**config.mk**
```make
export PLATFORM = asap7
export DESIGN_NAME = regfile_access_ctrl
export DESIGN_NICKNAME = d
export VERILOG_FILES = /design/src/rtl/rf_pkg.sv /design/src/rtl/regfile_access_ctrl.sv
export SDC_FILE = /design/constraint.sdc
export NUM_CORES = 1
export LEC_CHECK = 0
export ABC_AREA = 1
export BUFFER_PORTS_ARGS = -buffer_cell BUFx2_ASAP7_75t_R
export CORE_AREA = 2 2 14.3 14.5
export CORNER = TC
export DETAILED_ROUTE_END_ITERATION = 10
export DIE_AREA = 0 0 16.3 16.5
export GPL_ROUTABILITY_DRIVEN = 0
export PLACE_DENSITY = 0.88
export SLEW_MARGIN = 20
export SYNTH_ARGS = -nofsm -noshare
export SYNTH_HDL_FRONTEND = slang
export SYNTH_SLANG_ARGS = --single-unit
```
**constraint.sdc**
```tcl
# times in ps, capacitances in fF
create_clock -name clk -period 250 [get_ports clk]
set_input_delay 25 -clock clk [delete_from_list [all_inputs] [get_ports clk]]
set_output_delay 25 -clock clk [all_outputs]
set_load 5 [all_outputs]
```
**src/rtl/rf_pkg.sv**
```systemverilog
// Shared constants for the register-file access controller: default widths and FSM state encoding.
package rf_pkg;

    localparam int DATA_W_DEF = 32;
    localparam int ADDR_W_DEF = 5;

    localparam logic [2:0] ST_IDLE     = 3'd0;
    localparam logic [2:0] ST_READ     = 3'd1;
    localparam logic [2:0] ST_OPER     = 3'd2;
    localparam logic [2:0] ST_WAIT_RES = 3'd3;
    localparam logic [2:0] ST_WRITE    = 3'd4;

endpackage

```
**src/rtl/regfile_access_ctrl.sv**
```systemverilog
// Register-file initiator: fetches two operands, hands them to execute, writes back one result.
// Build option RF_R0_ZERO_EN: register 0 reads as zero and writes to it are dropped.
module regfile_access_ctrl
    import rf_pkg::*;
#(
    parameter int DATA_W = DATA_W_DEF,
    parameter int ADDR_W = ADDR_W_DEF
) (
    input  logic              clk,
    input  logic              rst_n,
    input  logic              req_valid,
    output logic              req_ready,
    input  logic [ADDR_W-1:0] req_rs,
    input  logic [ADDR_W-1:0] req_rt,
    input  logic [ADDR_W-1:0] req_rd,
    input  logic              req_wb,
    output logic [ADDR_W-1:0] rf_ra,
    output logic [ADDR_W-1:0] rf_rb,
    input  logic [DATA_W-1:0] rf_rda,
    input  logic [DATA_W-1:0] rf_rdb,
    output logic [ADDR_W-1:0] rf_wr,
    output logic [DATA_W-1:0] rf_wd,
    output logic              rf_we,
    output logic              op_valid,
    input  logic              op_ready,
    output logic [DATA_W-1:0] op_a,
    output logic [DATA_W-1:0] op_b,
    input  logic              res_valid,
    output logic              res_ready,
    input  logic [DATA_W-1:0] res_data,
    output logic              busy
);

    logic [2:0]        state;
    logic [ADDR_W-1:0] rs_q, rt_q, rd_q;
    logic              wb_q;
    logic [DATA_W-1:0] op_a_q, op_b_q, res_q;
    logic [DATA_W-1:0] rda_eff, rdb_eff;
    logic              wr_ok;

`ifdef RF_R0_ZERO_EN
    assign rda_eff = (rs_q == '0) ? '0 : rf_rda;
    assign rdb_eff = (rt_q == '0) ? '0 : rf_rdb;
    assign wr_ok   = (rd_q != '0);
`else
    assign rda_eff = rf_rda;
    assign rdb_eff = rf_rdb;
    assign wr_ok   = 1'b1;
`endif

    always_ff @(posedge clk) begin
        if (!rst_n) begin
            state  <= ST_IDLE;
            rs_q   <= '0;
            rt_q   <= '0;
            rd_q   <= '0;
            wb_q   <= 1'b0;
            op_a_q <= '0;
            op_b_q <= '0;
            res_q  <= '0;
        end else begin
            case (state)
                ST_IDLE: begin
                    if (req_valid) begin
                        rs_q  <= req_rs;
                        rt_q  <= req_rt;
                        rd_q  <= req_rd;
                        wb_q  <= req_wb;
                        state <= ST_READ;
                    end
                end
                ST_READ: begin
                    // Operands are sampled exactly once; later writes never refresh them.
                    op_a_q <= rda_eff;
                    op_b_q <= rdb_eff;
                    state  <= ST_OPER;
                end
                ST_OPER: begin
                    if (op_ready) state <= wb_q ? ST_WAIT_RES : ST_IDLE;
                end
                ST_WAIT_RES: begin
                    if (res_valid) begin
                        res_q <= res_data;
                        state <= ST_WRITE;
                    end
                end
                ST_WRITE: state <= ST_IDLE;
                default:  state <= ST_IDLE;
            endcase
        end
    end

    assign req_ready = (state == ST_IDLE);
    assign op_valid  = (state == ST_OPER);
    assign res_ready = (state == ST_WAIT_RES);
    assign busy      = (state != ST_IDLE);

    assign rf_ra = rs_q;
    assign rf_rb = rt_q;
    assign rf_wr = rd_q;
    assign rf_wd = res_q;
    assign op_a  = op_a_q;
    assign op_b  = op_b_q;

    // Gating with rst_n lets a reset landing on the WRITE cycle cancel the write.
    assign rf_we = (state == ST_WRITE) & rst_n & wr_ok;

endmodule

```
==> flow_summary.ini <==
[timing]
timing.final.crit_share_pct = 105
layout_setup_ws_ps = -12.5
slew_headroom_pct = 65.4
slew_viol_final = 0
setup_viol = 14
rsz0062_at_grt = true
finClkSkew_ps = 5.21
tightest_slew_ps = 111
fmax_mhz = 3810
final-hold-violation-count = 0
min_period_ps = 263
timing.setup.tns_ps = -61.5

[pwr]
p_total_w = 0.00301
leakagePower_nw = 117
peakVddDrop_mv = 8.40
power.density_nw_per_um2 = 24100

[setup_path]
arrival_ps = 238
r2r_slack_ps = -9
worstPathRequired_ps = 225
worstSetupPathType = reg2out
start_kind = register
critical_path_peak_fanout = 4
worstSetupEndpointType = output pin

[floorplanning]
core_um2 = 148
io-pin-count = 233
rows = 45
dieArea_um2 = 269
start_util_pct = 49.9
fp.dieW_um = 16.3
die_h_um = 16.5

[cells_and_area]
final_common_cell = BUFx2
nFillCells = 418
final_net_count = 1265
final_cell_mix = 566 x BUFx2, 148 x INVx1, 115 x AOI21x1, 115 x DFFHQNx1, 97 x OAI21x1
area_growth_pct = 68.9
antennaDiodeCount = 0
final_area_um2 = 125
drive_above_1_share_pct = 57.9

[synthesis]
synth_comb_area_leader = compound AO/OA/AOI/OAI gates
yosys.area_share.adder_pct = 0
synth-seq-cells = 115
synth_simple_gate_area_share_pct = 3.02
synth_warnings = 1
synth_fp_nets = 672
netlist_area_um2 = 73.9
synthFlopType = DFFHQNx1
synthArstFlopShare_pct = 0
synth_compound_area_share_pct = 36.0
synthXorXnorAreaFrac_pct = 0
syn_inst = 555
synth_cell_type_count = 26
syn_avg_cell_area_um2 = 0.133
seq_area_frac_synth_pct = 45.4

[run_status]
failed_checks = negative setup slack
status = finished, violations left

[grt]
grt_max_degree = 40
grt_pass1_vias = 6301
grt-ovfl-total = 0
grt_first_pass_wirelength_um = 3220
track_usage_pct = 9.55

[cts]
cts.path.max_buffers = 2
clkLatencyLatePin_ps = 82
root_buffer = BUFx4
path_clk_slew_ps = 14
cts_tree = done
htreeDepth = 4
cts.sinks = 115
cts_buffers = 17

[routing]
wl_m3_um = 1390
firstDrtPassIters = 4
via_count = 7699
via_per_inst = 6.15
routedWlPerCell_um = 2.23
wl_m4_um = 436
wl_um = 2790
drcViolationCount = 0
m2_length_um = 804
antenna_left = 0
drtIter0Drc = 99

[place]
placed_cell_area_um2 = 91.1
io_buffers = 232
hpwlAfterDp_um = 1430

[min_path]
min_path_type = in2reg

[flow_run]
max-cap-violations = 0
-- registers in the layout (all words and copies together) (netlist names) --
signal,count
rf_wr,5
rf_wd,32
state,3
wb_q,1
rf_ra,5
rf_rb,5
op_a,32
op_b,32
-- report_power, final --
part / internal [W] / switching [W] / total, W
registers: 0.000844 / 0.000132 / 0.000976
logic: 0.000554 / 0.000820 / 0.00137
clock network: 0.000412 / 0.000252 / 0.000664
-- metrics by stage --
stage	hold WS, ps	utilization [%]	worst slack, ps	cells
after floorplan	27.6	-	20.9	555
after global placement	47.4	61.4	17.3	859
after detailed placement	48.1	61.4	11.5	859
after CTS	-35.6	74.4	-20.5	1076
after global routing	1.49	84.2	-21.1	1251
final	3.33	84.2	-12.5	1251
-- routing by layer --
metal / GRT usage [%] / share of wire, %
M6: 0 / 0
M4: 6.36 / 16
M2: 18.1 / 29
M7: 0 / 0
M5: 3.67 / 5.5
M3: 18.7 / 50
-- repair_timing --
item,in CTS,in global routing
hold endpoints to repair,115,77
gates resized for setup,8,30
endpoints found under the setup margin,5,31
pin swaps,1,8
hold buffers,181,161
setup buffers,4,16
cloned,0,1
-- kinds of logic after synthesis --
logic type | after synthesis
AOI/OAI and AO/OA | 230
DFF | 115
and+or+nand+nor | 20
buffers and inverters | 190
-- path summary, 6_finish.rpt --
kind	from	endpoint	cells after the start
worst min-delay path	rf_rda[18]	op_a[18]$_SDFFE_PN0P_	5
worst min register to register	op_a[16]$_SDFFE_PN0P_	op_a[16]$_SDFFE_PN0P_	1
worst max register to register	state[0]$_SDFFE_PN0P_	op_a[0]$_SDFFE_PN0P_	8
worst max-delay path	state[2]$_SDFFE_PN0P_	busy	5
-- cells in the mapped netlist, types with 2 or more instances --
cell	instances	area (um2)
AOI21x1	115	13.4
BUFx12f	4	1.05
BUFx2	4	0.292
BUFx3	6	0.525
BUFx4f	10	1.17
BUFx5	5	0.583
BUFx6f	8	1.17
DFFHQNx1	115	33.5
INVx1	150	6.56
NAND2x1	4	0.350
NAND2x2	2	0.292
NOR2x1	5	0.437
NOR2x2	2	0.292
NOR3x1	2	0.321
OA21x2	16	1.63
OAI21x1	97	11.3
-- area by class of cell --
type	count	area, um2	share of cell area, %
Clock buffer	24	4.81	3.85
Clock inverter	8	0.714	0.572
Inverter	153	6.81	5.45
Multi-Input combinational cell	250	28.9	23.2
Sequential cell	115	33.5	26.9
Tap cell	90	2.62	2.10
Timing Repair Buffer	611	47.4	38.0
-- critical path, cell delays in order, from the launching register on --
cell and delay [ps]:
DFFHQNx1 54, BUFx3 27, NAND2x2 22, NOR2x2 20, INVx2 11, BUFx6f 19
Power figures use the tool's default switching activity.
